===== config.mk =====
export PLATFORM = ihp-sg13g2
export DESIGN_NAME = bpf_tone_detector
export DESIGN_NICKNAME = d
export VERILOG_FILES = /design/src/rtl/bpf_tone_detector.sv
export SDC_FILE = /design/constraint.sdc
export NUM_CORES = 1
export LEC_CHECK = 0
export BUFFER_PORTS_ARGS = -buffer_cell sg13g2_buf_2
export CORE_MARGIN = 18
export CORE_UTILIZATION = 35
export DETAILED_ROUTE_END_ITERATION = 12
export PLACE_DENSITY = 0.62
export SYNTH_ARGS = -nofsm -noshare
export SYNTH_HDL_FRONTEND = slang
export SYNTH_SLANG_ARGS = --single-unit

===== constraint.sdc =====
create_clock -name clk -period 6.92 [get_ports clk]
set_clock_uncertainty 0.15 [all_clocks]
set_input_delay 0 -clock clk [delete_from_list [all_inputs] [get_ports clk]]
set_output_delay 0 -clock clk [all_outputs]
set_load 0.01 [all_outputs]

===== src/rtl/bpf_tone_detector.sv =====
`default_nettype none
// ============================================================================
// Module   : bpf_tone_detector
// Purpose  : Post-FIR tone detector. Saturates the band-pass FIR output to a
//            signed OUT_WIDTH sample, sums sample magnitudes over windows of
//            2^WIN_LOG2 accepted samples, and drives a hysteresis FSM that
//            raises a debounced tone-present flag.
// Ports    : clk, rst (async, active-high)
//            in_valid, y_in        : FIR sample input
//            clear                 : sync clear of window/accumulator/FSM
//            th_on, th_off         : energy thresholds (enter / leave detect)
//            sat_out, sat_valid,
//            sat_flag              : saturated sample stream
//            energy, energy_valid  : per-window magnitude sum
//            detect, det_rise,
//            det_fall              : debounced detect level and edge pulses
// Revision : 1.0 - initial release
// ============================================================================
module bpf_tone_detector #(
    parameter int IN_WIDTH  = 39,
    parameter int OUT_WIDTH = 16,
    parameter int WIN_LOG2  = 8,
    parameter int CONFIRM   = 2
) (
    input  logic                            clk,
    input  logic                            rst,
    input  logic                            in_valid,
    input  logic [IN_WIDTH-1:0]             y_in,
    input  logic                            clear,
    input  logic [OUT_WIDTH-2+WIN_LOG2:0]   th_on,
    input  logic [OUT_WIDTH-2+WIN_LOG2:0]   th_off,
    output logic [OUT_WIDTH-1:0]            sat_out,
    output logic                            sat_valid,
    output logic                            sat_flag,
    output logic [OUT_WIDTH-2+WIN_LOG2:0]   energy,
    output logic                            energy_valid,
    output logic                            detect,
    output logic                            det_rise,
    output logic                            det_fall
);

    localparam int c_acc_w = OUT_WIDTH - 1 + WIN_LOG2;

    // Symmetric clip limits: -2^(OUT_WIDTH-1) is clipped too so |x| fits in
    // OUT_WIDTH-1 bits.
    localparam logic signed [IN_WIDTH-1:0] c_sat_max =
        {{(IN_WIDTH-OUT_WIDTH+1){1'b0}}, {(OUT_WIDTH-1){1'b1}}};
    localparam logic signed [IN_WIDTH-1:0] c_sat_min = -c_sat_max;

    localparam logic [OUT_WIDTH-2:0] c_mag_one = {{(OUT_WIDTH-2){1'b0}}, 1'b1};
    localparam logic [WIN_LOG2-1:0]  c_win_one = {{(WIN_LOG2-1){1'b0}}, 1'b1};
    localparam logic [3:0]           c_cnt_one = 4'd1;
    localparam logic [3:0]           c_confirm = 4'(CONFIRM);

    typedef enum logic [1:0] {
        S_IDLE      = 2'd0,
        S_ARMING    = 2'd1,
        S_ACTIVE    = 2'd2,
        S_RELEASING = 2'd3
    } state_t;

    // ------------------------------------------------------------------
    // Registers
    // ------------------------------------------------------------------
    logic [OUT_WIDTH-1:0] r_sat_q,       w_sat_d;
    logic                 r_sat_flag_q,  w_sat_flag_d;
    logic                 r_sat_valid_q;
    logic [c_acc_w-1:0]   r_acc_q,       w_acc_d;
    logic [WIN_LOG2-1:0]  r_win_q,       w_win_d;
    logic [c_acc_w-1:0]   r_energy_q,    w_energy_d;
    logic                 r_energy_valid_q, w_energy_valid_d;
    state_t               r_state_q,     w_state_d;
    logic [3:0]           r_cnt_q,       w_cnt_d;
    logic                 r_detect_q,    w_detect_d;
    logic                 r_rise_q,      w_rise_d;
    logic                 r_fall_q,      w_fall_d;

    logic [OUT_WIDTH-2:0] w_mag;
    logic [c_acc_w-1:0]   w_mag_ext;
    logic                 w_hi;
    logic                 w_lo;

    // ------------------------------------------------------------------
    // Stage 1: saturation (independent of clear)
    // ------------------------------------------------------------------
    always_comb begin
        w_sat_d      = r_sat_q;
        w_sat_flag_d = r_sat_flag_q;
        if (in_valid) begin
            if ($signed(y_in) > c_sat_max) begin
                w_sat_d      = c_sat_max[OUT_WIDTH-1:0];
                w_sat_flag_d = 1'b1;
            end else if ($signed(y_in) < c_sat_min) begin
                w_sat_d      = c_sat_min[OUT_WIDTH-1:0];
                w_sat_flag_d = 1'b1;
            end else begin
                w_sat_d      = y_in[OUT_WIDTH-1:0];
                w_sat_flag_d = 1'b0;
            end
        end
    end

    // ------------------------------------------------------------------
    // Stage 2: magnitude accumulation over the window
    // ------------------------------------------------------------------
    // The most negative code never reaches here, so two's-complement negate
    // on the low bits yields the exact magnitude.
    assign w_mag     = r_sat_q[OUT_WIDTH-1] ? (~r_sat_q[OUT_WIDTH-2:0] + c_mag_one)
                                            : r_sat_q[OUT_WIDTH-2:0];
    assign w_mag_ext = {{WIN_LOG2{1'b0}}, w_mag};

    always_comb begin
        w_acc_d          = r_acc_q;
        w_win_d          = r_win_q;
        w_energy_d       = r_energy_q;
        w_energy_valid_d = 1'b0;
        if (clear) begin
            // Clear wins: a coinciding sample is dropped from the window.
            w_acc_d = '0;
            w_win_d = '0;
        end else if (r_sat_valid_q) begin
            w_win_d = r_win_q + c_win_one;
            if (&r_win_q) begin
                w_energy_d       = r_acc_q + w_mag_ext;
                w_energy_valid_d = 1'b1;
                w_acc_d          = '0;
            end else begin
                w_acc_d = r_acc_q + w_mag_ext;
            end
        end
    end

    // ------------------------------------------------------------------
    // Hysteresis FSM, evaluated once per completed window
    // ------------------------------------------------------------------
    assign w_hi = (r_energy_q >= th_on);
    assign w_lo = (r_energy_q <  th_off);

    always_comb begin
        w_state_d  = r_state_q;
        w_cnt_d    = r_cnt_q;
        w_detect_d = r_detect_q;
        w_rise_d   = 1'b0;
        w_fall_d   = 1'b0;
        if (clear) begin
            // Forced drop to idle; deliberately no det_fall pulse.
            w_state_d  = S_IDLE;
            w_cnt_d    = '0;
            w_detect_d = 1'b0;
        end else if (r_energy_valid_q) begin
            case (r_state_q)
                S_IDLE: begin
                    if (w_hi) begin
                        if (c_confirm == c_cnt_one) begin
                            w_state_d  = S_ACTIVE;
                            w_detect_d = 1'b1;
                            w_rise_d   = 1'b1;
                            w_cnt_d    = '0;
                        end else begin
                            w_state_d  = S_ARMING;
                            w_cnt_d    = c_cnt_one;
                        end
                    end
                end
                S_ARMING: begin
                    if (w_hi) begin
                        if ((r_cnt_q + c_cnt_one) >= c_confirm) begin
                            w_state_d  = S_ACTIVE;
                            w_detect_d = 1'b1;
                            w_rise_d   = 1'b1;
                            w_cnt_d    = '0;
                        end else begin
                            w_cnt_d    = r_cnt_q + c_cnt_one;
                        end
                    end else begin
                        w_state_d = S_IDLE;
                        w_cnt_d   = '0;
                    end
                end
                S_ACTIVE: begin
                    if (w_lo) begin
                        if (c_confirm == c_cnt_one) begin
                            w_state_d  = S_IDLE;
                            w_detect_d = 1'b0;
                            w_fall_d   = 1'b1;
                            w_cnt_d    = '0;
                        end else begin
                            w_state_d  = S_RELEASING;
                            w_cnt_d    = c_cnt_one;
                        end
                    end
                end
                S_RELEASING: begin
                    if (w_lo) begin
                        if ((r_cnt_q + c_cnt_one) >= c_confirm) begin
                            w_state_d  = S_IDLE;
                            w_detect_d = 1'b0;
                            w_fall_d   = 1'b1;
                            w_cnt_d    = '0;
                        end else begin
                            w_cnt_d    = r_cnt_q + c_cnt_one;
                        end
                    end else begin
                        w_state_d = S_ACTIVE;
                        w_cnt_d   = '0;
                    end
                end
                default: begin
                    w_state_d  = S_IDLE;
                    w_cnt_d    = '0;
                    w_detect_d = 1'b0;
                end
            endcase
        end
    end

    // ------------------------------------------------------------------
    // State registers
    // ------------------------------------------------------------------
    always_ff @(posedge clk or posedge rst) begin
        if (rst) begin
            r_sat_q          <= '0;
            r_sat_flag_q     <= 1'b0;
            r_sat_valid_q    <= 1'b0;
            r_acc_q          <= '0;
            r_win_q          <= '0;
            r_energy_q       <= '0;
            r_energy_valid_q <= 1'b0;
            r_state_q        <= S_IDLE;
            r_cnt_q          <= '0;
            r_detect_q       <= 1'b0;
            r_rise_q         <= 1'b0;
            r_fall_q         <= 1'b0;
        end else begin
            r_sat_q          <= w_sat_d;
            r_sat_flag_q     <= w_sat_flag_d;
            r_sat_valid_q    <= in_valid;
            r_acc_q          <= w_acc_d;
            r_win_q          <= w_win_d;
            r_energy_q       <= w_energy_d;
            r_energy_valid_q <= w_energy_valid_d;
            r_state_q        <= w_state_d;
            r_cnt_q          <= w_cnt_d;
            r_detect_q       <= w_detect_d;
            r_rise_q         <= w_rise_d;
            r_fall_q         <= w_fall_d;
        end
    end

    assign sat_out      = r_sat_q;
    assign sat_valid    = r_sat_valid_q;
    assign sat_flag     = r_sat_flag_q;
    assign energy       = r_energy_q;
    assign energy_valid = r_energy_valid_q;
    assign detect       = r_detect_q;
    assign det_rise     = r_rise_q;
    assign det_fall     = r_fall_q;

endmodule
`default_nettype wire


Word-level counts from Yosys, hierarchy flattened --
Cells that the tools add are included.
Word-level totals: bits in registers 82, output and inout port bits 45
Operators by class: add/subtract/negate cells 4, $lt $le $gt $ge 5, equality and inequality tests 11, multiplexer cells 46, bitwise logic cells 2, reductions and logical operators 9
Operator list (count):
- $mux 23 | 3
- $gt 39x16->1 const B | 1
- $lt 39x16->1 const B | 1
- $mux 16 | 2
- $mux 4 | 7
- $add 23x15->23 | 1
- $ge 23x23->1 | 1
- $lt 23x23->1 | 1
- $mux 1 | 20
- $ne 3x3->1 const B | 6
- $mux 2 | 8
- $mux 8 | 2
- $pmux 4 s4 | 1
- $add 15x1->15 const B | 1
- $mux 15 | 1
- $not 15->15 | 1
- $reduce_and 10->1 | 1
- $add 8x1->8 const B | 1
- $ne 4x4->1 const B | 2
- $pmux 2 s4 | 1
- $reduce_and 8->1 | 1
- $reduce_and 6->1 | 1
- $reduce_and 5->1 | 1
- $add 4x1->4 const B | 1
- other kinds (9) | 11

Longest topological paths before layout --
Gate-level depths: netlist of the first run.
depth after elaboration 7, mapped depth 16, depth with buffers taken out 11

Worst setup path before layout of the first run --
No wires, ideal clock.
path type register -> register, start register r_sat_q[5] (netlist: sat_out[5]), end register r_acc_q[20], setup time 0.119 ns, arrival time 2.125 ns, required time 6.651 ns, path slack 4.526 ns, stages on the path, launching flop included 15, buffers on the path 3, cells stage by stage dfrbpq_1 -> buf_16 -> nor4_2 -> a21oi_1 -> mux2_2 -> nand4_1 -> or3_1 -> a221oi_1 -> buf_4 -> nor3_2 -> o21ai_1 -> buf_4 -> nand4_1 -> a21o_1 -> a21o_1
On the way: cells in the longest elaborated chain, start to end 7
Ends and longest elaborated chain:
- start, declared | line 65 | logic [OUT_WIDTH-1:0] r_sat_q, w_sat_d;
- start signal, assigned | line 235 | r_sat_q <= w_sat_d;
- $not 15->15 | line 108 | assign w_mag = r_sat_q[OUT_WIDTH-1] ? (~r_sat_q[OUT_WIDTH-2:0] + c_mag_one)
- $add 15x1->15 | line 108
- $mux 15 (*) | line 108
- $add 23x15->23 (*) | line 128 | w_acc_d = r_acc_q + w_mag_ext;
- $mux 23 (*) | line 123 | if (&r_win_q) begin
- $mux 23 (*) | line 121 | end else if (r_sat_valid_q) begin
- $mux 23 (*) | line 117 | if (clear) begin
- end signal, assigned | line 238 | r_acc_q <= w_acc_d;
- end, declared | line 68 | logic [c_acc_w-1:0] r_acc_q, w_acc_d;
Mark *: on every way between the ends. The rest lies on a longest branch, timed or not. The select of a mux whose other input is x is not followed. A chain may end at the register's enable or synchronous reset.

Final worst setup path of the first run --
start register r_sat_q[15] (netlist: sat_out[15]), end register r_acc_q[20]
On the way: cells in the longest elaborated chain, start to end 5
Ends and longest elaborated chain (line):
- $mux 15 | 108
- $add 23x15->23 | 128
- $mux 23 | 123
- $mux 23 | 121
- $mux 23 | 117
No other way between the ends. The select of a mux whose other input is x is not followed.

==> impl_metrics.ini, run 1 <==
[job]
cap_violations = 0

[logic_synthesis]
ys_ff_latch = 79
synth_warnings = 1
synth_area_leaders = dfrbpq_1 (34%), o21ai_1 (8.0%), nand2_1 (5.2%), nor2_1 (4.6%), xnor2_1 (4.6%)
synth_top_cell_by_area = dfrbpq_1
synth.net_count = 940
syn-mean-instance-area_um2 = 13.47
synthesis.area_mm2 = 0.01146
synthDistinctLibCells = 40
synth_top_cell_area_share_pct = 33.76
ys_seq_area_share_pct = 33.76
syn_inst = 851
synth_top_flop_cell = dfrbpq_1

[clock_network]
cts-htree-levels = 4
clockRootBuffer = buf_8
post_cts_resized = 0
clk_pin_slew_ns = 0.03
cts_sinks = 79
postCtsSetupBuffers = 0
clockBufferDepth = 2
clock_latency_ns = 0.31
numCtsBuffers = 17
cts_tree = built

[sta]
rsz0062_at_grt = false
period_share_pct = 46.91
slew_viol_final = 0
period_needed_ns = 3.246
fin_tns_setup_ns = 0
tightest_slew_ns = 0.4758
maxSlewHeadroom_pct = 81.03
drv_fanout = 1
max_freq_mhz = 308.1
setup_viol = 0
worst_hold_slack_ns = 0.01742
finalHoldViolCount = 0

[final_layout]
layout_commonest_cell = buf_2
fill_cells = 2058
layout-drive-gt1-share_pct = 16.31
area_delta_synth_final_pct = 18.31
diodes = 0
nets = 1114
fin_util_pct = 42.30
layout_common_cells = buf_2 (133), o21ai_1 (101), nand2_1 (82), dfrbpq_1 (79), nor2_1 (73)

[setup_path]
r2r_cells = 14
path_max_fanout = 8
cp-end-kind = flip-flop
crit_slowest_cell = a221oi_1
crit_top_cell = buf_1
reg2reg_slack_ns = 3.67
crit_path_max_incr_delay_ns = 0.39
crit_arrival_ns = 3.28
r2r-end = r_acc_q[20]
required_ns = 6.96
startpoint = sat_out[15]
crit_path_end = r_acc_q[20]
worstSetupPathType = reg -> reg
worstPathBufferInverterCount = 3
start_kind = flip-flop
crit_cells = 14
path_cells = buf_1, buf_1, nand2b_1, a221oi_1, nor3_1, or4_1, a21o_2, a221oi_1, nor3_2, o21ai_1, buf_1, nand4_1, nor3_1, a21o_1
timing.rr.start = sat_out[15]
cp_top_family = compound AO/OA/AOI/OAI gates

[detailed_routing]
via_per_inst = 6.182
wl_metal2_mm = 11.58
route.antenna.remaining_nets = 0
totalWireLength_mm = 24.96
metal3_length_mm = 12.85
wl_per_cell_um = 24.38
drc = 0
vias = 6330
drt_iter0_drc = 289
route.metal4.wl_um = 529
first_pass_iters = 4

[power]
vdd_drop_max_mv = 4.179
p_per_area_mw_per_mm2 = 113.8
p_leak_nw = 1224

[floorplan]
dieArea_mm2 = 0.04708
num_io_pins = 134
n_tap_cell = 0
core_mm2 = 0.03206
num_rows = 47
die_w_um = 217.0
start_util_pct = 35.75
die_y_um = 217.0

[global_routing]
antenna_found_initial = 0
grt_pass1_vias = 6503
grt.total_usage_pct = 7.017
grt_overflow = 0
grt_pass1_wl_mm = 39.76
grt_max_degree = 17

[run_status]
violations = max-fanout violations
status = finished, violations left

[placement]
portBuffers = 133
place.gp.congestion = 0.5830
hpwlAfterDp_mm = 19.91

[hold_path]
hold_path_class = in -> reg
[synth_stat cells (all sizes together), types with 21 or more instances]
cell and number:
dfrbpq 79, nor4 21, xnor2 36, a21oi 43
inv 56, nand3 30, xor2 27, nor2b 21
nor2 73, nor3 26, nand2b 46, nand4 23
o21ai 101, nand2 83, a221oi 21, buf 62
[final cells by class]
| type | instances | area (um2) | share of cell area, % |
|---|---|---|---|
| Multi-Input combinational cell | 654 | 6559 | 48.36 |
| Inverter | 56 | 308.4 | 2.274 |
| Clock buffer | 17 | 749.3 | 5.525 |
| Timing Repair Buffer | 217 | 2070 | 15.26 |
| Clock inverter | 1 | 5.443 | 0.04013 |
| Sequential cell | 79 | 3870 | 28.54 |
[sequential cells by signal, indices dropped and copies added, names as in the netlist]
signal,cells
energy,23
det_fall,1
r_cnt_q,1
sat_flag,1
energy_valid,1
sat_out,16
det_rise,1
detect,1
r_acc_q,23
r_state_q,2
r_win_q,8
sat_valid,1
[routing by layer]
| metal | part of all wire, % | track usage [%] |
|---|---|---|
| Metal2 | 46 | 15.47 |
| Metal3 | 51 | 12.83 |
| Metal4 | 2.1 | 0 |
| Metal5 | 0.028 | 0 |
[worst reg2reg max path, stage by stage (launching register included)]
cell	delay [ns]
dfrbpq_1	0.23
buf_1	0.17
buf_1	0.20
nand2b_1	0.09
a221oi_1	0.27
nor3_1	0.13
or4_1	0.27
a21o_2	0.16
a221oi_1	0.39
nor3_2	0.13
o21ai_1	0.22
buf_1	0.21
nand4_1	0.24
nor3_1	0.17
a21o_1	0.10
[worst min path at each step]
stage,start,end,slack [ns],depth (start not counted)
3_5_place_dp,clear,r_win_q[7],0.02,2
6_report,th_off[19],r_state_q[1],0.02,6
5_1_grt,th_off[19],r_state_q[1],0.04,6
4_1_cts,th_off[19],r_state_q[1],0.002,6
3_3_place_gp,clear,r_win_q[7],0.02,2
2_1_floorplan,in_valid,sat_valid,-0.12,0
[kinds of logic after synthesis]
logic type | Yosys count | share of synthesized area, %
flops | 79 | 33.76
compound gates | 204 | 18.12
mux | 9 | 1.488
simple gates | 378 | 29.63
buf+inv | 118 | 9.022
xor+xnor | 63 | 7.978
[stage by stage]
| stage | setup WS [ns] | area, um2 | power (mW) | cells |
|---|---|---|---|---|
| detailed placement | 3.710 | 12350 | 1.035 | 978 |
| global route | 3.394 | 13560 | 1.615 | 1024 |
| finish | 3.674 | 13560 | 1.543 | 1024 |
| global placement | 3.843 | 12350 | 1.031 | 978 |
| floorplan | 4.526 | 11460 | 0.9561 | 851 |
| CTS | 3.702 | 13560 | 1.550 | 1024 |
[where the power goes]
part | total [mW] | internal, mW | switching (mW)
sequential | 0.695 | 0.660 | 0.0342
combinational | 0.349 | 0.154 | 0.195
clock | 0.499 | 0.346 | 0.152
total | 1.54 | 1.16 | 0.381
[repair_timing]
action | 4_1_cts | 5_1_grt
endpoints found under the setup margin | 0 | 0
hold endpoints to repair | 34 | 0
hold buffers | 28 | 0
Power figures use the tool's default switching activity.
==> run 2, diff against run 1 <==
Settings changed: ABC_AREA from default to 1, PLACE_DENSITY 0.62 to 0.64.
Clock period 6.92 ns to 3.27 ns, I/O delays scaled along.
==> impl_metrics.ini, run 2 <==
[logic_synthesis]
synth_top_cell_area_share_pct = 41.22
synth.net_count = 817
synth_warnings = 1
ys_top_cells_by_count = nand2_1 (135), inv_1 (131), dfrbpq_1 (79)
synthDistinctLibCells = 30
syn-mean-instance-area_um2 = 12.90
ys_seq_area_share_pct = 41.22
synth_area_leaders = dfrbpq_1 (41%), nand2_1 (10%), inv_1 (7.6%), o21ai_1 (6.5%), nor2_1 (4.6%)
syn_inst = 728
ys_ff_latch = 79
synth_top_cell_by_area = dfrbpq_1
synth_top_flop_cell = dfrbpq_1
yosysMostFrequentCell = nand2_1
synthesis.area_mm2 = 0.009390

[floorplan]
num_io_pins = 134
num_rows = 43
core_mm2 = 0.02653
die_w_um = 199.8
start_util_pct = 35.40
n_tap_cell = 0
die_y_um = 199.8
dieArea_mm2 = 0.03992

[clock_network]
cts_sinks = 79
clockRootBuffer = buf_8
cts-htree-levels = 4
postCtsSetupBuffers = 0
numCtsBuffers = 17
clock_latency_ns = 0.30
post_cts_resized = 0
clk_pin_slew_ns = 0.03
clockBufferDepth = 2
cts_tree = built

[power]
comb_power_share_pct = 16.4
switching_power_uw = 612.6
vdd_drop_max_mv = 12.86
swShare_pct = 20.78
p_seq_share_pct = 48.5
p_per_area_mw_per_mm2 = 251.2
p_leak_nw = 982.5
p_int_mw = 2.335
clkPwrFrac_pct = 35.1

[setup_path]
crit_path_max_incr_delay_ns = 0.23
start_kind = flip-flop
required_ns = 3.29
reg2reg_slack_ns = 0.72
crit_arrival_ns = 2.58
r2r-end = r_acc_q[21]
worstSetupPathType = reg -> reg
r2r_cells = 22
cp_top_family = simple AND/OR/NAND/NOR gates
timing.rr.start = sat_out[0]
crit_path_end = r_acc_q[21]
path_max_fanout = 6
worstPathBufferInverterCount = 0
crit_cells = 22
startpoint = sat_out[0]
path_cells = nor2_2, nand3_1, nor2_2, nand2_2, nor2_2, nand2_2, o21ai_1, nand2_2, nor2_2, a21oi_2, nor2_2, nor2_2, xnor2_1, nor2_1, nand2b_1, nor2_2, nand2_2, a21oi_2, nand3_1, nand2_2, nand3_1, nand2_1
crit_top_cell = nor2_2
crit_slowest_cell = dfrbpq_1
cp-end-kind = flip-flop

[final_layout]
layout_commonest_cell = nand2_1
finalInstanceArea_mm2 = 0.01174
nets = 1005
multi_input_area_mm2 = 0.004603
fin_util_pct = 44.25
layout-drive-gt1-share_pct = 19.89
layout_common_cells = nand2_1 (135), buf_2 (133), inv_1 (132), dfrbpq_1 (79), o21ai_1 (67)
diodes = 0
seqCellArea_mm2 = 0.003870
fill_cells = 1673
area_delta_synth_final_pct = 25.01

[global_routing]
grt_pass1_vias = 5241
grt_max_degree = 17
antenna_found_initial = 0
grt_overflow = 0
grt.total_usage_pct = 6.417
grt_pass1_wl_mm = 30.26

[placement]
hpwlAfterDp_mm = 15.84
placed_area_mm2 = 0.01064
place.gp.congestion = 0.5743
post-place-ws_ns = 0.7667
portBuffers = 133

[job]
cap_violations = 0

[sta]
finalHoldViolCount = 0
drv_fanout = 1
tightest_slew_ns = 0.2759
slew_viol_final = 0
setup_viol = 0
fin_tns_setup_ns = 0
period_share_pct = 78.11
maxSlewHeadroom_pct = 89.00
max_freq_mhz = 391.5
rsz0062_at_grt = false
setup_ws_ns = 0.7158
period_needed_ns = 2.554

[run_status]
status = finished, violations left
violations = max-fanout violations

[detailed_routing]
via_per_inst = 5.415
totalWireLength_mm = 19.23
drt_iter0_drc = 194
drc = 0
vias = 4955
wl_per_cell_um = 21.02
route.antenna.remaining_nets = 0
first_pass_iters = 4

[hold_path]
hold_path_class = in -> reg
worstHoldStart = th_off[14]
==> run 2: changes by cell type after synthesis, moves of 12 or more <==
cell and delta:
a221oi_1 -19, nand2_1 +53, and2_1 -12, nand2b_1 -32
nand2_2 +13, xor2_1 -19, a21oi_1 -16, buf_1 -28
o21ai_1 -34, nor2_1 -13, inv_1 +77
==> run 2: worst min path at each step <==
| stage | cells past startpoint | slack, ns | endpoint |
|---|---|---|---|
| after floorplan | 0 | -0.12 | sat_valid |
| after global placement | 1 | 0.008 | sat_valid |
| after detailed placement | 1 | 0.01 | sat_valid |
| after CTS | 7 | 0.01 | det_fall |
| after global routing | 7 | 0.05 | det_fall |
| final | 7 | 0.02 | det_fall |
==> run 2: cell type report <==
| cell class | count | share of cell area [%] |
|---|---|---|
| clock buffer | 17 | 6.384 |
| clock inverter | 1 | 0.04637 |
| inverter | 136 | 6.384 |
| multi-input combinational | 499 | 39.22 |
| sequential | 79 | 32.97 |
| timing repair buffer | 183 | 14.99 |
==> run 2: worst reg2reg max path: stages, from the launching register on <==
cell      delay [ns]
dfrbpq_1        0.23
nor2_2          0.09
nand3_1         0.12
nor2_2          0.09
nand2_2         0.08
nor2_2          0.08
nand2_2         0.06
o21ai_1         0.16
nand2_2         0.09
nor2_2          0.08
a21oi_2         0.08
nor2_2          0.06
nor2_2          0.05
xnor2_1         0.12
nor2_1          0.09
nand2b_1        0.15
nor2_2          0.09
nand2_2         0.07
a21oi_2         0.15
nand3_1         0.18
nand2_2         0.06
nand3_1         0.07
nand2_1         0.04
==> run 2: what timing repair did <==
action / CTS / global route
hold buffers: 21 / 0
endpoints found under the setup margin: 0 / 0
hold endpoints to repair: 35 / 0
==> run 2: cell families after synthesis <==
logic type	count (synthesis)	synth area share, %
compound gates	134	14.18
xor+xnor	33	5.102
simple gates	331	29.55
buf+inv	150	9.759
flops	79	41.22
mux	1	0.1933
==> run 2: stage by stage <==
stage | total power, mW | std cells | hold WS (ns)
2_1_floorplan | 1.771 | 728 | -0.1178
4_1_cts | 2.971 | 915 | 0.01343
5_1_grt | 3.071 | 915 | 0.05394
3_5_place_dp | 1.907 | 876 | 0.009851
3_3_place_gp | 1.904 | 876 | 0.008004
6_report | 2.948 | 915 | 0.02434
==> run 2: routing by layer <==
metal / GRT usage [%] / routed length (um) / up-vias
Metal4: 0 / 136 / 0
Metal5: 0 / 0 / -
Metal1: - / - / 2781
Metal2: 14.39 / 9538 / 2137
Metal3: 11.53 / 9554 / 37
==> run 2: power groups by stage <==
stage	clock network [mW]	logic, mW	registers [mW]
4_1_cts	1.06	0.484	1.43
5_1_grt	1.09	0.543	1.44
6_report	1.04	0.483	1.43
3_5_place_dp	0	0.466	1.44
2_1_floorplan	0	0.328	1.44
3_3_place_gp	0	0.465	1.44
==> run 3, diff against run 2 <==
Clock period 3.27 ns to 2.6 ns, I/O delays scaled along.
==> impl_metrics.ini, run 3 (synthesis results as in run 2) <==
[run_status]
status = finished, violations left
violations = max-fanout violations

[final_layout]
layout-drive-gt1-share_pct = 21.01
fin_util_pct = 44.90
diodes = 0
area_delta_synth_final_pct = 26.86
layout_commonest_cell = buf_2
layout_common_cells = buf_2 (134), inv_1 (131), nand2_1 (130), dfrbpq_1 (76), o21ai_1 (67)
layoutNonFillerInstCount = 933
nets = 1023

[hold_path]
hold_path_class = in -> reg

[sta]
rsz0062_at_grt = true
tightest_slew_ns = 0.3056
period_needed_ns = 2.445
setup_ws_ns = 0.1547
finalHoldViolCount = 0
setup_viol = 0
drv_fanout = 1
maxSlewHeadroom_pct = 87.81
worst_hold_slack_ns = 0.02196
max_freq_mhz = 409.0
slew_viol_final = 0
period_share_pct = 94.05

[setup_path]
crit_path_end = energy[20]
start_kind = flip-flop
required_ns = 2.63
crit_top_cell = nand2_2
crit_arrival_ns = 2.47
path_max_fanout = 6
reg2reg_slack_ns = 0.15
path_cells = nor2_2, nand3_1, nor2_2, nand2_2, nor2_2, nand2_2, o21ai_1, nand2_2, nor2_2, a21oi_2, xnor2_1, nand2_2, nor2b_2, nand4_1, nand2_2, nand2_2, a21oi_2, nand3_1, buf_1, nand3_1, o21ai_1
crit_slowest_cell = dfrbpq_2
cp-end-kind = flip-flop
r2r_cells = 21
r2r-end = energy[20]
crit_path_max_incr_delay_ns = 0.20
timing.rr.start = sat_out[1]
startpoint = sat_out[1]
worstSetupPathType = reg -> reg

[global_routing]
grt_pass1_wl_mm = 30.60
grt_overflow = 0
grt_max_degree = 17
grt_pass1_vias = 5251
grt.total_usage_pct = 6.559
antenna_found_initial = 0

[detailed_routing]
totalWireLength_mm = 19.76
route.antenna.remaining_nets = 0
first_pass_iters = 4
wl_per_cell_um = 21.18
drc = 0
vias = 5026
drt_iter0_drc = 158
via_per_inst = 5.387

[placement]
place.gp.congestion = 0.5740
hpwlAfterDp_mm = 16.12
post-place-ws_ns = 0.1537
dp.cells = 878
portBuffers = 133

[power]
total_power_mw = 3.740
p_per_area_mw_per_mm2 = 313.9
vdd_drop_max_mv = 8.777
p_leak_nw = 968.2

[clock_network]
cts-htree-levels = 4
numCtsBuffers = 17
cts_sinks = 79
clockBufferDepth = 2
clk_pin_slew_ns = 0.03
clock_latency_ns = 0.30
clockRootBuffer = buf_8
cts_tree = built

[floorplan]
n_tap_cell = 0
core_mm2 = 0.02653
dieArea_mm2 = 0.03992
die_y_um = 199.8
num_io_pins = 134
num_rows = 43
start_util_pct = 35.40
die_w_um = 199.8

[job]
cap_violations = 0
-- run 3: cell types whose count changed in the layout (fill, tap and decap cells not counted), moves of 2 or more --
cell / previous run / this run
buf_1: 29 / 46
dfrbpq_1: 79 / 76
dfrbpq_2: 0 / 3
nand2_2: 14 / 19
nor2_2: 8 / 10
nand2_1: 135 / 130
nor2_1: 60 / 58
-- run 3: where the power goes --
group | switching [mW] | internal [mW]
Sequential | 0.0416 | 1.76
Combinational | 0.356 | 0.269
Clock | 0.393 | 0.921
-- run 3: metal layers --
metal,part of all wire [%],up-vias,wire length (um),global-route usage [%]
Metal2,49,2171,9771,14.85
Metal5,0,-,0,0
Metal4,1.3,0,263,0
Metal1,-,2811,-,-
Metal3,49,44,9726,11.67
-- run 3: how the worst min path moves through the flow --
stage / start / end / depth (start not counted)
after floorplan: in_valid / sat_valid / 0
final: th_off[14] / det_fall / 7
after detailed placement: in_valid / sat_valid / 1
after global placement: in_valid / sat_valid / 1
after CTS: th_off[14] / det_fall / 7
after global routing: th_off[14] / det_fall / 7
-- run 3: critical path, delay by kind of cell (launching register included) --
family | cells | cell delay, ns
simple gates | 15 | 1.29
buf+inv | 1 | 0.11
compound gates | 4 | 0.41
flops | 1 | 0.20
xor+xnor | 1 | 0.14
-- run 3: area by class of cell --
type | count | area, um2
Multi-Input combinational cell | 499 | 4638
Inverter | 136 | 751.2
Sequential cell | 79 | 3876
Clock inverter | 1 | 5.443
Timing Repair Buffer | 201 | 1892
Clock buffer | 17 | 749.3
Fill cell | 1687 | 14620
-- run 3: repair_timing --
action                     4_1_cts  5_1_grt
setup endpoints to repair        0       20
hold buffers                    21        0
resized for setup                0       13
setup buffers                    0       16
hold endpoints to repair        32        0
-- run 3: metrics by stage --
stage                     cell area, um2  setup TNS [ns]
after floorplan                     9390               0
after detailed placement           10660               0
after global placement             10660               0
after global routing               11910        -0.07694
final                              11910               0
after CTS                          11750               0
